$ cat src/rtl/bcd_display_scanner_if.sv
// Digit/decimal-point request bus into the scanner and multiplexed 7-segment drive out of it.
// master = producer of the BCD count and consumer of the display drive; slave = the scanner.
interface bcd_display_scanner_if;
    logic       en;
    logic [3:0] digit0;
    logic [3:0] digit1;
    logic [3:0] digit2;
    logic [3:0] digit3;
    logic [3:0] dp_in;
    logic [3:0] an;
    logic [6:0] seg;
    logic       dp;

    modport master (
        output en, digit0, digit1, digit2, digit3, dp_in,
        input  an, seg, dp
    );

    modport slave (
        input  en, digit0, digit1, digit2, digit3, dp_in,
        output an, seg, dp
    );
endinterface

$ cat src/rtl/bcd_display_scanner.sv
// 4-digit common-anode 7-segment scanner with a per-frame snapshot of the BCD inputs.
// Optional macro LEADING_ZERO_BLANK_EN blanks leading zeros of the snapshot (digit0 never blanked).
module bcd_display_scanner #(
    parameter int REFRESH_DIV = 100000
) (
    input  logic                  clock,
    input  logic                  rst,
    bcd_display_scanner_if.slave  bus
);

    localparam int PW = $clog2(REFRESH_DIV);
    localparam logic [PW-1:0] PRESC_MAX = PW'(REFRESH_DIV - 1);

    localparam logic [6:0] SEG_OFF  = 7'h7F;
    localparam logic [3:0] AN_OFF   = 4'b1111;

    logic [PW-1:0]     r_presc;
    logic [1:0]        r_sel;
    logic [3:0][3:0]   r_snap;
    logic [3:0]        r_snap_dp;
    logic              r_primed;
    logic [3:0]        r_an;
    logic [6:0]        r_seg;
    logic              r_dp;

    logic              w_tick;
    logic              w_load;
    logic [3:0][3:0]   w_live;
    logic [3:0]        w_blank;
    logic [3:0]        w_cur_digit;
    logic [3:0]        w_an_next;
    logic [6:0]        w_seg_next;

    // Active-low segment pattern {g,f,e,d,c,b,a}; non-BCD codes show a dash.
    function automatic logic [6:0] decode_bcd(input logic [3:0] d);
        logic [6:0] s;
        case (d)
            4'd0:    s = 7'h40;
            4'd1:    s = 7'h79;
            4'd2:    s = 7'h24;
            4'd3:    s = 7'h30;
            4'd4:    s = 7'h19;
            4'd5:    s = 7'h12;
            4'd6:    s = 7'h02;
            4'd7:    s = 7'h78;
            4'd8:    s = 7'h00;
            4'd9:    s = 7'h10;
            default: s = 7'h3F;
        endcase
        return s;
    endfunction

    assign w_live = {bus.digit3, bus.digit2, bus.digit1, bus.digit0};
    assign w_tick = bus.en && (r_presc == PRESC_MAX);
    // Frame boundary reload, or the very first enabled edge so the display never shows reset zeros for long.
    assign w_load = (w_tick && (r_sel == 2'd3)) || (bus.en && !r_primed);

    always_ff @(posedge clock or negedge rst) begin
        if (!rst) begin
            r_presc <= '0;
            r_sel   <= '0;
        end else if (w_tick) begin
            r_presc <= '0;
            r_sel   <= r_sel + 2'd1;
        end else if (bus.en) begin
            r_presc <= r_presc + PW'(1);
        end
    end

    always_ff @(posedge clock or negedge rst) begin
        if (!rst) begin
            r_snap    <= '0;
            r_snap_dp <= '0;
            r_primed  <= 1'b0;
        end else begin
            if (w_load) begin
                r_snap    <= w_live;
                r_snap_dp <= bus.dp_in;
            end
            if (bus.en) begin
                r_primed <= 1'b1;
            end
        end
    end

`ifdef LEADING_ZERO_BLANK_EN
    // A digit is blanked only while every more-significant digit is blanked too.
    assign w_blank[3] = (r_snap[3] == 4'd0);
    assign w_blank[2] = (r_snap[2] == 4'd0) && w_blank[3];
    assign w_blank[1] = (r_snap[1] == 4'd0) && w_blank[2];
    assign w_blank[0] = 1'b0;
`else
    assign w_blank = '0;
`endif

    assign w_cur_digit = r_snap[r_sel];
    assign w_an_next   = ~(4'b0001 << r_sel);
    assign w_seg_next  = w_blank[r_sel] ? SEG_OFF : decode_bcd(w_cur_digit);

    // Output register stage: one cycle behind the scan state.
    always_ff @(posedge clock or negedge rst) begin
        if (!rst) begin
            r_an  <= AN_OFF;
            r_seg <= SEG_OFF;
            r_dp  <= 1'b1;
        end else if (bus.en) begin
            r_an  <= w_an_next;
            r_seg <= w_seg_next;
            r_dp  <= ~r_snap_dp[r_sel];
        end else begin
            r_an  <= AN_OFF;
            r_seg <= SEG_OFF;
            r_dp  <= 1'b1;
        end
    end

    assign bus.an  = r_an;
    assign bus.seg = r_seg;
    assign bus.dp  = r_dp;

endmodule
$ cat src/flat_wrapper.sv
// flat-port wrapper written by rule: the top's interface ports become plain ports
module bcd_display_scanner_flat 
#(
    parameter int REFRESH_DIV = 100000
)
  (clock, rst, bus_en, bus_digit0, bus_digit1, bus_digit2, bus_digit3, bus_dp_in, bus_an, bus_seg, bus_dp);
  bcd_display_scanner_if bus_i ();
  input  logic clock;
  input  logic rst;
  input wire logic [$bits(bus_i.en)-1:0] bus_en;
  input wire logic [$bits(bus_i.digit0)-1:0] bus_digit0;
  input wire logic [$bits(bus_i.digit1)-1:0] bus_digit1;
  input wire logic [$bits(bus_i.digit2)-1:0] bus_digit2;
  input wire logic [$bits(bus_i.digit3)-1:0] bus_digit3;
  input wire logic [$bits(bus_i.dp_in)-1:0] bus_dp_in;
  output wire logic [$bits(bus_i.an)-1:0] bus_an;
  output wire logic [$bits(bus_i.seg)-1:0] bus_seg;
  output wire logic [$bits(bus_i.dp)-1:0] bus_dp;
  assign bus_i.en = bus_en;
  assign bus_i.digit0 = bus_digit0;
  assign bus_i.digit1 = bus_digit1;
  assign bus_i.digit2 = bus_digit2;
  assign bus_i.digit3 = bus_digit3;
  assign bus_i.dp_in = bus_dp_in;
  assign bus_an = bus_i.an;
  assign bus_seg = bus_i.seg;
  assign bus_dp = bus_i.dp;
  bcd_display_scanner #(.REFRESH_DIV(REFRESH_DIV)) u_core (.clock(clock), .rst(rst), .bus(bus_i));
endmodule
$ cat config.mk
export PLATFORM = asap7
export DESIGN_NAME = bcd_display_scanner_flat
export DESIGN_NICKNAME = d
export VERILOG_FILES = /design/src/rtl/bcd_display_scanner_if.sv /design/src/rtl/bcd_display_scanner.sv /design/src/flat_wrapper.sv
export SDC_FILE = /design/constraint.sdc
export NUM_CORES = 1
export LEC_CHECK = 0
export ABC_AREA = 1
export BUFFER_PORTS_ARGS = -buffer_cell BUFx2_ASAP7_75t_R
export CELL_PAD_IN_SITES_DETAIL_PLACEMENT = 0
export CELL_PAD_IN_SITES_GLOBAL_PLACEMENT = 2
export CORE_ASPECT_RATIO = 1.4
export CORE_MARGIN = 1.5
export CORE_UTILIZATION = 43
export CORNER = TC
export DETAILED_ROUTE_END_ITERATION = 10
export PLACE_DENSITY = 0.84
export SYNTH_ARGS = -nofsm -noshare
export SYNTH_HDL_FRONTEND = slang
export SYNTH_SLANG_ARGS = --single-unit
$ cat constraint.sdc
# times in ps, capacitances in fF
create_clock -name clock -period 570 [get_ports clock]
set_clock_uncertainty 15 [all_clocks]
set_input_delay 57 -clock clock [delete_from_list [all_inputs] [get_ports clock]]
set_output_delay 57 -clock clock [all_outputs]
set_load 3 [all_outputs]
; ---- Word level (Yosys, flattened, before mapping)
; Memory sizes are Yosys's and may differ from the RTL's.
; Cells that the tools add are included.
[classes]
n_eq_ne = 2
addsub = 2
n_lt_le_gt_ge = 1
muxes = 12
bitwise = 2
shift = 1
reduce_logical = 6
[op_table]
columns = cell, count
row1 = 17-bit 2-to-1 mux, 2
row2 = "17-bit by 1-bit adder with 17-bit output, second input constant", 1
row3 = "17-bit equality test, second input constant", 1
row4 = 7-bit 2-to-1 mux, 2
row5 = 4-bit binary-select mux with 2-bit select, 1
row6 = 4-bit 2-to-1 mux, 2
row7 = 1-bit binary-select mux with 2-bit select, 2
row8 = 4-bit NOT, 1
row9 = "1-bit by 2-bit << shifter with 4-bit output, first input constant", 1
row10 = 1-bit logical AND, 3
row11 = "2-bit by 3-bit < comparator with 1-bit output, second input constant", 1
row12 = 1-bit 2-to-1 mux, 3
row13 = "2-bit by 1-bit adder with 2-bit output, second input constant", 1
row14 = "2-bit equality test, second input constant", 1
row15 = 2-bit nonzero test, 1
row16 = 1-bit zero test, 1
row17 = 1-bit logical OR, 1
row18 = 1-bit NOT, 1
[totals]
register_bits = 52
output_inout_bits = 12
mem_bits_ro = 112
inputBits = 23
n_memories = 1
word_cells = 38
[mem_list]
columns = memory, words, width, rd, rd_ports_with_merged_regs, write_ports, line_no
row1 = (name not given), 16, 7, 1, 0, 0, bcd_display_scanner.sv:37  ; case (d)

; ---- Longest topological paths before layout
; Gate-level depths: netlist of run 1.
; An unclocked memory read counts as a cell.
[depth]
word_depth = 5
ltp_mapped = 10
depth_no_buf = 9

; ---- Worst setup path after synthesis of run 1
; OpenSTA, ideal clock, no wires.
[synth_timing]
path_kind = flip-flop to flip-flop
from = reg u_core.r_presc[1]
to = reg u_core.r_snap[8] (netlist name)
required_time_ps = 533.9
stages_incl_launch_ff = 8
t_arrival_ps = 237.7
setup_time_ps = 21.1
synth_period_minus_slack_ps = 273.8
path_buffers = 1
setup_slack_ps = 296.2
cell_sequence = DFFASRHQNx1 NOR2x1 NAND2x1 NOR2x2 NAND3x1 BUFx2 AOI21x1 NOR2x1
[synth_between]
elab_chain_len = 4
[synth_rtl]
columns = item, line_no
row1 = from (decl), bcd_display_scanner.sv:17  ; logic [PW-1:0] r_presc;
row2 = from (signal assigned), bcd_display_scanner.sv:66  ; r_presc <= r_presc + PW'(1);
row3 = 17-bit equality test, bcd_display_scanner.sv:54  ; assign w_tick = bus.en && (r_presc == PRESC_MAX);
row4 = 1-bit logical AND, bcd_display_scanner.sv:54
row5 = 1-bit logical AND, bcd_display_scanner.sv:56  ; assign w_load = (w_tick && (r_sel == 2'd3)) || (bus.en && !r_primed);
row6 = 1-bit logical OR, bcd_display_scanner.sv:56
row7 = to (signal assigned), bcd_display_scanner.sv:77  ; r_snap <= w_live;
row8 = to (decl), bcd_display_scanner.sv:19  ; logic [3:0][3:0] r_snap;
; No other way between the ends.
; A chain may end at the register's enable or synchronous reset.

; ---- Final worst setup path of run 1
[layout_timing]
from = reg u_core.r_sel[1]
to = reg u_core.r_snap_dp[2]
[layout_between]
elab_chain_len = 3
[layout_rtl]
columns = item, line_no
row1 = from (decl), bcd_display_scanner.sv:18  ; logic [1:0] r_sel;
row2 = from (signal assigned), bcd_display_scanner.sv:64  ; r_sel <= r_sel + 2'd1;
row3 = 2-bit equality test, bcd_display_scanner.sv:56
row4 = 1-bit logical AND, bcd_display_scanner.sv:56
row5 = 1-bit logical OR, bcd_display_scanner.sv:56
row6 = to (signal assigned), bcd_display_scanner.sv:78  ; r_snap_dp <= bus.dp_in;
row7 = to (decl), bcd_display_scanner.sv:20  ; logic [3:0] r_snap_dp;
; No other way between the ends.

==> results of run 1 <==
-- per-stage QoR --
step / utilization (%) / total power [mW] / worst slack, ps / cells / cell area (µm²)
after floorplan: - / 0.148 / 296 / 383 / 46.9
after global placement: 50.2 / 0.158 / 170 / 498 / 51.2
after CTS: 52.5 / 0.220 / 169 / 526 / 53.6
final: 52.5 / 0.218 / 172 / 526 / 53.6
after global routing: 52.5 / 0.227 / 148 / 526 / 53.6
after detailed placement: 50.2 / 0.159 / 166 / 498 / 51.2
-- worst max-delay path: cells and delay by family, from the launching register on --
family                 cells  cell delay, ps
DFF                        1             111
AOI/OAI and AO/OA          1             108
and+or+nand+nor            3             107
buffers and inverters      1              33
-- path summary, 6_finish.rpt --
path	cells past startpoint	end
min in group clock	4	u_core.r_snap[9]$_DFFE_PN0P_
max in group asynchronous	2	u_core.bus.an[0]$_DFF_PN1_
min	1	u_core.r_presc[14]$_DFFE_PN0P_
max	5	u_core.r_snap_dp[2]$_DFFE_PN0P_
max reg2reg	5	u_core.r_snap_dp[2]$_DFFE_PN0P_
min reg2reg	1	u_core.r_primed$_DFFE_PN0P_
-- sequential cells by signal, summed over array words and instances (netlist names) --
register	count
u_core.bus.seg	7
u_core.r_sel	2
u_core.r_snap	16
u_core.r_primed	1
u_core.r_presc	17
u_core.bus.dp	1
u_core.r_snap_dp	4
u_core.bus.an	4
-- final cells by class --
cell class                      instances  area (µm²)  area share, %
Multi-Input combinational cell        209        21.3           39.7
Clock buffer                            6       0.714           1.33
Tap cell                               88        2.57           4.79
Inverter                               60        2.67           4.98
Sequential cell                        52        19.7           36.8
Clock inverter                          2       0.160          0.299
Timing Repair Buffer                   57        4.20           7.84
Tie cell                               52        2.27           4.25
-- layout by cell type, fill, tap and decap left out, drive strengths merged, types with 4 or more instances in the layout --
cell / n
AND2: 10
AND3: 8
AO21: 4
AOI21: 28
BUF: 63
DFFASRHQN: 52
INV: 62
NAND2: 43
NAND3: 6
NOR2: 75
OAI21: 12
TIEHI: 52
XOR2: 9
-- per-layer routing --
layer  GRT usage (%)  vias to the layer above
M1                 -                     1158
M2              10.1                     1532
M3              13.1                       98
M4              1.52                       24
M5              1.85                        0
M6                 0                        0
M7                 0                        -
-- power groups by stage --
stage                     combinational (mW)  clock [mW]  sequential, mW
after CTS                             0.0512      0.0619           0.107
after detailed placement              0.0487           0           0.110
after global placement                0.0485           0           0.109
final                                 0.0510      0.0601           0.107
after floorplan                       0.0400           0           0.108
after global routing                  0.0538      0.0649           0.108
-- logic make-up (layout without fill, tap and decap cells) --
group	Yosys count	count (layout)	share of synthesized area, %
AO/OA/AOI/OAI	52	52	13.6
XOR/XNOR	10	10	3.59
buffers and inverters	70	125	8.22
flip-flops	52	52	44.1
other	1	52	0.0979
AND/OR/NAND/NOR	147	147	30.3
-- timing repair --
| action | in CTS | in global routing |
|---|---|---|
| hold buffers | 20 | 0 |
| endpoints found under the hold margin | 20 | 0 |
| endpoints found under the setup margin | 0 | 0 |
==> results summary, run 1 <==
The number of buffers created by CTS is 5. The pin count of the biggest net entering global routing came out at 35. The leakage component of the power came out at approximately 38 nW. The arrival time at the worst endpoint is 424 ps. The sequential area share after synthesis is ~44%. The wire length after detailed routing is roughly 750 µm. The number of global-route vias before repair came out at between 2000 and 3000.

For this run, the post-layout net count is 460. The number of fillers in the final layout came out at ~600. The flow ran to the end, and the final reports show no timing, DRC or antenna violations. The routed design uses roughly 40 µm of M4 wire. The internal power consumption is about 0.14 mW. The detailed-routed wire length on M3 is roughly 430 µm. The number of standard cells after synthesis is around 330.

The worst endpoint required time is ~600 ps. At the pin with the least slew margin, the transition time is 227 ps. In the final routing, the length of wire on M2 measures approximately 260 µm.

For this run, the leading register cell type out of synthesis is DFFASRHQNx1. The distinct cell type count after synthesis is 29. The number of ports placed on the die boundary came out at 35. The final number of hold-violating endpoints is 0. After synthesis, the cell types taking the most area are DFFASRHQNx1 44%, NOR2x1 14%, NAND2x1 8.2%. The slowest library cell on the worst path is DFFASRHQNx1. The clock net sink count came out at between 50 and 60.

For this run, the number of Yosys warnings is 1. The signal on the critical path passes through NOR2x1 -> INVx1 -> OAI21x1 -> NOR2x1 -> NOR2x1. The core area is around 100 µm².

Clock latency on the worst-skew pair, taken at its later pin, is 60 ps. The kind of launch point of the worst setup path is a flop. The number of vias per cell after detailed routing is approximately 5.3. The root buffer cell chosen for the clock tree is BUFx4. The post-synth design cell area is 44.7 µm².

The area of the die is about 170 µm². The total DRC errors in the routed layout is 0. The number of input and output port buffers inserted came out at 34. Signal routing reaches up to M5. The startpoint identified for the worst register-to-register timing path is u_core.r_sel[1]$_DFFE_PN0P_. The number of resized instances in the post-cts repair step came out at 0. The most common cell in the synthesized netlist is NOR2x1. The switching power as a share of total power is 34.5%. The count of state elements after synthesis came out at 52. The post-detailed-route count of antenna-violating nets came out at 0. The global-route wire length before repair came out at around 1.3 mm.

For the finished layout, the period the worst path requires is between 300 and 400 ps. The maximum vdd drop is 0.00135 V. Combinational logic is responsible for a little under a quarter of the overall power. The average instance in the mapped netlist occupies approximately 0.13 µm². The timing startpoint of the critical path is u_core.r_sel[1]$_DFFE_PN0P_.

STA classifies the critical path endpoint as a flop. The max-capacitance violation count came out at 0. The power density over the cells came out at ~4100 mW/mm². The worst slack on hold paths came out at 5.70 ps. The share of synthesized area in the top cell type comes to ~44%. The die is ~15 µm tall. The number of optimization iterations in the first detailed-route pass came out at 2. The initial core utilization came out at 43.8%.

The layout cell share with drive strength beyond 1 came out at roughly 22%. The initialized floorplan defines 44 standard-cell rows. In this run the deepest clock path goes through 2 buffers.

The setup violation total in the final timing report came out at 0. The maximum clock rate came out at 2510 MHz. The total routing usage reported by global routing is around 5.5%. Setup total negative slack on the finished layout was measured at 0 ps. Buffers added to address setup during post-CTS repair amount to 0. In this design, the critical path's most frequently occurring cell is NOR2x1.

The total number of vias is 2812. TritonCTS built the clock tree. The count of H-tree levels built during CTS came out at 2. The count of final max-slew check failures came out at 0. The clock transition time at the flip-flop clock pins of the worst setup and hold paths is a little under 30 ps. After the first detailed-routing iteration, the DRC count stood at 57. Setup repair after global routing left no endpoint under its margin. The tightest min-delay check is of the input pin to async pin type. The routability congestion estimate from global placement came out at 0.525. The repair_antennas step left the layout with diodes totalling 0. The power share of the sequential group is 49.0%. The final routed wire length divided by cell count is 1.43 µm. The worst path uses 69.9% of the clock period. Along the worst path, the maximum fanout reaches 20. In this run the horizontal extent of the chip is about 12 µm. The share of power burned in the clock network is about 28%. The critical path in this run is classified as flop to flop.

The fraction of registers with async set or reset after synthesis came out at 100%. The worst pin sits at a relative slew slack of around 29%. The worst reg-to-reg setup slack came out at approximately 170 ps. The detailed-placement wirelength estimate came out at about 590 µm. The largest total area in the synthesized netlist belongs to DFFASRHQNx1. For this design the total switching power over the nets is about 0.075 mW.

The largest stage delay on the critical path came out at 111 ps. The synthesis-to-layout area growth came out at 19.8%. The residual overflow from global routing came out at 0. Counting instances in the post-synthesis netlist gives the leading cell types as 73 x NOR2x1, 57 x INVx1, 52 x DFFASRHQNx1.
No activity file was read; power rests on OpenSTA's default activity.
==> run 2, diff against run 1 <==
--- a/config.mk
+++ b/config.mk
@@ -11,10 +11,10 @@
 export CELL_PAD_IN_SITES_GLOBAL_PLACEMENT = 2
 export CORE_ASPECT_RATIO = 1.4
 export CORE_MARGIN = 1.5
-export CORE_UTILIZATION = 43
+export CORE_UTILIZATION = 40
 export CORNER = TC
 export DETAILED_ROUTE_END_ITERATION = 10
-export PLACE_DENSITY = 0.84
+export PLACE_DENSITY = 0.79
 export SYNTH_ARGS = -nofsm -noshare
 export SYNTH_HDL_FRONTEND = slang
 export SYNTH_SLANG_ARGS = --single-unit
==> constraint.sdc (replaced) <==
# times in ps, capacitances in fF
create_clock -name clock -period 370 [get_ports clock]
set_clock_uncertainty 15 [all_clocks]
set_input_delay 37 -clock clock [delete_from_list [all_inputs] [get_ports clock]]
set_output_delay 37 -clock clock [all_outputs]
set_load 3 [all_outputs]
==> run 2 against run 1 <==
Against the previous run:
- cell area grew 4.0%
- total power increased by 61%
- non-clock buffer count rose by 26
- critical path depth grew 3
- sequential share of layout area is 1.4 points lower
- via count grew 2.7%
- critical path type unchanged
- largest power group unchanged
==> results summary, run 2 (synthesized netlist as in run 1, its figures left out) <==
The wire length after detailed routing is 769 µm. The worst max-slew margin expressed relative to the limit is roughly 36%. The pin count of the biggest net entering global routing came out at 42. The transition time of the tightest slew-check pin came out at ~200 ps. Counting tap cells, the placed design contains a total of 504 instances. TritonCTS built the clock tree. The most common cell type on the critical path is NOR2x1.

The number of buffers created by CTS came out at 5. Leaving out fill and tap cells, the most frequent cell in the layout is BUFx2. The number of non-filler instances in the completed layout is 554. The arrival time at the worst endpoint came out at 344 ps. The register with the most flip-flops in the layout has 17 of them. Leaving out fill and tap cells, the most frequent cells in the layout are 76 x BUFx2, 73 x NOR2x1, 57 x INVx1. The final routed wire length divided by cell count came out at about 1.4 µm. The area of the die came out at roughly 190 µm². The vertical extent of the die is between 15 and 20 µm.

The detailed-routed wire length on M3 came out at ~440 µm. The total routing usage reported by global routing is under 10%. The tool flagged a number of max-cap violations equal to 0. In this run the remaining antenna-violating nets after routing total 0.

Setup violations remaining at the end of the flow were counted as 0. The synthesis-to-layout area growth is 24.7%. The net count reported at finish came out at approximately 500. The region available for standard cell placement spans roughly 110 µm². Setup repair after global routing left no endpoint under its margin. Before antenna repair, the detailed router went through 2 iterations. Clock tree synthesis selected as its root buffer the cell BUFx4. The total number of vias is about 2900.

After detailed routing, the number of remaining DRC violations is 0. The layout cell share with drive strength beyond 1 came out at between 20% and 30%. The number of ports placed on the die boundary is 35. The number of input and output port buffers inserted came out at 34. The clock net sink count is 52. The maximum clock rate came out at 3150 MHz. The initial core utilization is roughly two fifths.

The post-place instance area is approximately 52 µm². The maximum vdd drop came out at between 0.002 and 0.0025 V. Dividing total power by cell area gives a power density of 6280 mW/mm². The count of final max-slew check failures is 0. The clock transition time at the flip-flop clock pins of the worst setup and hold paths came out at just under 30 ps. The number of global-route vias before repair is between 2000 and 3000. The buffer levels on the longest clock path is 2.

The leakage component of the power came out at around 41 nW. The count of H-tree levels built during CTS came out at 2. Of all nets on the critical path, the largest fanout is 20. The post-route total power came out at approximately 0.35 mW.

The run finished with clean final reports. After floorplanning, the core was divided into 45 placement rows. Grouping stages by cell kind, the critical path spends the most delay in simple AND/OR/NAND/NOR gates. The worst path needs about 320 ps of the cycle, external delays included. Routability-driven placement finished with a final weighted congestion of between 0.5 and 0.6.

The M4 layer wire length in the routed design is between 20 and 30 µm. The insertion delay of the later-clocked pin in the worst-skew pair came out at a little under 60 ps. Of the available clock period, the critical path in the final layout requires a little under nine tenths. The worst slack on hold paths is 10.7 ps. The largest individual stage delay along the critical path comes from the cell DFFASRHQNx1. The finished cells cover 55.7 µm². The total overflow left after global routing is 0. The number of DRC violations after detailed-routing iteration 0 is 29. The worst endpoint required time is ~400 ps.

The number of antenna diodes is 0. The HPWL after detailed placement is between 600 and 700 µm. The critical path goes through NOR2x1 -> NAND2x1 -> NOR2x2 -> NAND2x2 -> OAI21x1 -> BUFx3 -> NOR2x1 -> NOR2x1. The classification of the worst-slack hold path is input pin to flop. The post-route M2 wirelength came out at roughly 270 µm. The largest stage delay on the critical path came out at approximately 83 ps.

The kind of launch point of the worst setup path is a flop. The die is about 12 µm wide. The worst setup path category is flop to flop. The global-route wire length before repair came out at 1.32 mm. The number of resized instances in the post-cts repair step is 0. The number of buffer and inverter instances along the worst setup path came out at 1. The sort of element at the end of the critical path is a flop. The top register by number of flip-flops is u_core.r_presc. The setup total negative slack came out at 0 ps. The number of vias per cell after detailed routing came out at 5.21. The final number of hold-violating endpoints came out at 0.
-- run 2: area by class of cell --
type | instances | area [µm²]
Tap cell | 90 | 2.62
Fill cell | 634 | 52.5
Sequential cell | 52 | 19.7
Inverter | 60 | 2.67
Tie cell | 52 | 2.27
Clock inverter | 1 | 0.102
Multi-Input combinational cell | 209 | 21.3
Clock buffer | 7 | 0.919
Timing Repair Buffer | 83 | 6.15
-- run 2: per-stage QoR --
step	worst slack, ps	util [%]
floorplan	96.2	-
global placement	57.5	47.7
detailed placement	55.1	47.7
CTS	52.0	51.5
global route	38.4	51.5
finish	52.9	51.5
-- run 2: tightest hold or removal path, stage by stage --
cell     delay (ps)
BUFx2            15
BUFx2            17
BUFx2            17
AOI21x1           8
NOR2x1            9
-- run 2: metal layers --
layer,vias to the layer above,global-route usage (%),share of wire [%]
M1,1210,-,-
M2,1587,10.4,36
M3,64,12.7,57
M4,27,1.35,3.4
M5,0,2.05,4.3
M6,0,0,0
M7,-,0,0
-- run 2: where the power goes --
part           total (mW)  leakage [nW]  internal [mW]  switching (mW)
registers           0.164          8.74          0.144          0.0204
clock network       0.102          1.34         0.0490          0.0534
logic              0.0833          30.7         0.0406          0.0427
-- run 2: worst paths after layout --
path / cells past startpoint / to / from / slack (ps)
worst max-delay path: 8 / u_core.r_snap[2]$_DFFE_PN0P_ / u_core.r_presc[1]$_DFFE_PN0P_ / 53
worst min-delay path: 5 / u_core.r_snap[10]$_DFFE_PN0P_ / bus_digit2[2] / 11
worst max register to register: 8 / u_core.r_snap[2]$_DFFE_PN0P_ / u_core.r_presc[1]$_DFFE_PN0P_ / 53
worst min register to register: 1 / u_core.r_primed$_DFFE_PN0P_ / u_core.r_primed$_DFFE_PN0P_ / 43
max in group asynchronous: 3 / u_core.r_presc[15]$_DFFE_PN0P_ / rst / 235
min in group asynchronous: 2 / u_core.r_snap[15]$_DFFE_PN0P_ / rst / 15
-- run 2: timing repair --
| action | CTS | global route |
|---|---|---|
| setup buffers | 0 | 0 |
| hold buffers | 42 | 0 |
| endpoints found under the hold margin | 27 | 0 |
==> run 3, diff against run 2 <==
--- a/config.mk
+++ b/config.mk
@@ -7,14 +7,12 @@
 export LEC_CHECK = 0
 export ABC_AREA = 1
 export BUFFER_PORTS_ARGS = -buffer_cell BUFx2_ASAP7_75t_R
-export CELL_PAD_IN_SITES_DETAIL_PLACEMENT = 0
-export CELL_PAD_IN_SITES_GLOBAL_PLACEMENT = 2
 export CORE_ASPECT_RATIO = 1.4
-export CORE_MARGIN = 1.5
-export CORE_UTILIZATION = 40
+export CORE_MARGIN = 1
+export CORE_UTILIZATION = 45
 export CORNER = TC
 export DETAILED_ROUTE_END_ITERATION = 10
-export PLACE_DENSITY = 0.79
+export PLACE_DENSITY = 0.62
 export SYNTH_ARGS = -nofsm -noshare
 export SYNTH_HDL_FRONTEND = slang
 export SYNTH_SLANG_ARGS = --single-unit
==> run 3 against run 2 <==
Against the previous run:
- hold slack worse by 10 ps
- fmax is 0.87% higher
- cell count is 0.36% lower
- register-to-register slack better by 3 ps
- routed wire length is 6.4% lower
- sequential share of layout area is 0.074 points lower
- cell area is 0.21% higher
==> results summary, run 3 (synthesized netlist as in run 1, its figures left out) <==
The part of the cycle the worst path needs came out at 85.0%. The worst setup timing slack at the placement stage is ~57 ps. The global-route wire length before repair is about 1.3 mm.

The floorplan step defined a core boundary enclosing around 97 µm². The classification of the worst-slack hold path is input pin to async pin. The number of ports placed on the die boundary is 35. From synthesis to final layout, the design area changed by 24.9%. The clock net sink count came out at 52. The detailed-placement wirelength estimate is ~560 µm. The congestion estimate from routability-driven global placement came to about 0.54. The net switching power figure came out at about 0.11 mW.

Clock tree synthesis selected as its root buffer the cell BUFx4. The worst endpoint required time is 397 ps. The net count reported at finish came out at slightly below 500.

Across all hold checks on the routed design, the worst slack comes to about 0.66 ps. The internal power consumption came out at 0.241 mW. The maximum clock rate came out at 3180 MHz. The power share of the sequential group came out at 46.3%. The share of total power dissipated in the clock network is between 30 and 40%. At the worst endpoint, the arrival time is approximately 340 ps. The final number of hold-violating endpoints came out at 0. The number of antenna diodes came out at 0. The post-route core utilization came out at roughly 57%. The share of total power in combinational logic came out at roughly a quarter. The setup violation total in the final timing report is 0. The clock transition time at the flip-flop clock pins of the worst setup and hold paths is between 20 and 30 ps. In the final layout, the share of cells above drive strength 1 is roughly a quarter.

At the pin with the least slew margin, the transition time is approximately 160 ps. The number of vias per cell after detailed routing is about 5.2. Setup repair after global routing left no endpoint under its margin. The floorplan step set the die height to around 14 µm. The post-layout instance area is 55.8 µm². The leakage component of the power came out at just over 40 nW. The maximum vdd drop is approximately 0.0025 V. Dividing the detail-routed wire length by the instance count gives 1.30 µm.

Measured in cells, the most critical reg-to-reg path has a length of 8. The number of buffers created by CTS is 5. The post-route total power is 0.356 mW. The count of final max-slew check failures came out at 0.

The destination of the worst register-to-register timing path is u_core.r_snap[1]$_DFFE_PN0P_. TritonCTS built the clock tree. The worst max-slew margin expressed relative to the limit is roughly half. The placed instances occupy a cell area of around 52 µm². The number of fillers in the final layout is between 500 and 600.

Once the floorplan was initialized, standard cells occupied a little under half of the core. For the final routed database, the setup TNS stands at 0 ps. The longest clock path from root to sink contains 2 buffers. The number of global-route vias before repair came out at between 2000 and 3000. The initialized floorplan defines 43 standard-cell rows. The register with the most flip-flops in the layout has 17 of them. The count of H-tree levels built during CTS is 2.

The instance count after placement with tap cells included came out at 501. The leading cell type in the layout, fill and taps excluded is BUFx2. The top register by number of flip-flops is u_core.r_presc.

The count of nets left with antenna violations once routing finished came out at 0. The count of buffers added on input and output ports is 34. The switching power as a share of total power came out at 32.3%. The tool flagged a number of max-cap violations equal to 0. The worst reg-to-reg setup slack is 56 ps. The startpoint identified for the worst register-to-register timing path is u_core.r_presc[1]$_DFFE_PN0P_. STA classifies the critical path endpoint as a flop. The total routing usage reported by global routing came out at roughly 6.7%. The shortest clock period the worst path allows after layout came out at roughly 310 ps. The residual overflow from global routing is 0.

For this run, the number of standard cells in the final layout without fillers is about 550. At the later pin of the worst-skew pair, clock insertion delay measures about 60 ps. The total number of vias came out at 2874. In this run the worst path has a maximum fanout of 20.

The pin count of the biggest net entering global routing came out at 34. The power density over the cells is 6380 mW/mm². The flow ran to the end, and the final reports show no timing, DRC or antenna violations. Leaving out fill and tap cells, the most frequent cells in the layout are 77 x BUFx2, 73 x NOR2x1, 57 x INVx1. The routed design has a little over 700 µm of wire. The number of optimization iterations in the first detailed-route pass is 2. The slack of the critical path came out at 55.6 ps.

STA classifies the critical path startpoint as a flop. The total DRC errors in the routed layout is 0. The number of DRC violations after detailed-routing iteration 0 is 26. By startpoint and endpoint, the worst setup path is classified as flop to flop. The floorplan step set the die width to about 10 µm. The floorplan step defined a die boundary enclosing roughly 140 µm².
-- run 3: changes by cell type in the layout (fill, tap and decap cells not counted), sizes merged --
cell	previous run	this run
BUF	90	93
INV	61	60
-- run 3: worst max-delay path by stage --
stage / start / end / slack, ps / depth (start not counted)
3_3_place_gp: u_core.r_presc[16]$_DFFE_PN0P_ / u_core.r_snap_dp[1]$_DFFE_PN0P_ / 60 / 9
5_1_grt: u_core.r_presc[15]$_DFFE_PN0P_ / u_core.r_snap_dp[0]$_DFFE_PN0P_ / 38 / 10
2_1_floorplan: u_core.r_presc[1]$_DFFE_PN0P_ / u_core.r_snap[8]$_DFFE_PN0P_ / 96 / 7
4_1_cts: u_core.r_presc[11]$_DFFE_PN0P_ / u_core.r_snap_dp[0]$_DFFE_PN0P_ / 55 / 9
3_5_place_dp: u_core.r_presc[11]$_DFFE_PN0P_ / u_core.r_snap_dp[0]$_DFFE_PN0P_ / 57 / 9
6_report: u_core.r_presc[1]$_DFFE_PN0P_ / u_core.r_snap[1]$_DFFE_PN0P_ / 56 / 8
-- run 3: repair_timing --
item                                   CTS  global route
resized for setup                        0             0
setup buffers                            0             0
endpoints found under the hold margin   41             0
hold buffers                            43             0
-- run 3: routing by layer --
| metal | vias up | wire length, µm | global-route usage, % |
|---|---|---|---|
| M1 | 1214 | - | - |
| M2 | 1563 | 247 | 12.6 |
| M3 | 71 | 415 | 15.5 |
| M4 | 26 | 31 | 1.93 |
| M5 | 0 | 26 | 2.50 |
| M6 | 0 | 0 | 0 |
| M7 | - | 0 | 0 |
-- run 3: final cells by class --
cell class                 instances  area [µm²]  share of cell area [%]
multi-input combinational        209        21.3                    38.1
sequential                        52        19.7                    35.3
timing repair buffer              85        6.31                    11.3
inverter                          60        2.67                    4.78
tap                               86        2.51                    4.49
tie                               52        2.27                    4.07
clock buffer                       8        1.09                    1.96
-- run 3: critical path, stage by stage, from the launching register on --
cell	delay, ps
DFFASRHQNx1	83
NOR2x1	20
NAND2x1	21
NOR2x2	25
NAND2x2	25
OAI21x1	17
BUFx3	48
NOR2x1	23
NOR2x1	13
-- run 3: power groups by stage --
| stage | Combinational [mW] | Sequential, mW | Clock [mW] |
|---|---|---|---|
| global placement | 0.0749 | 0.169 | 0 |
| global route | 0.0880 | 0.166 | 0.115 |
| finish | 0.0832 | 0.165 | 0.108 |
| detailed placement | 0.0756 | 0.169 | 0 |
| CTS | 0.0833 | 0.165 | 0.110 |
| floorplan | 0.0617 | 0.166 | 0 |
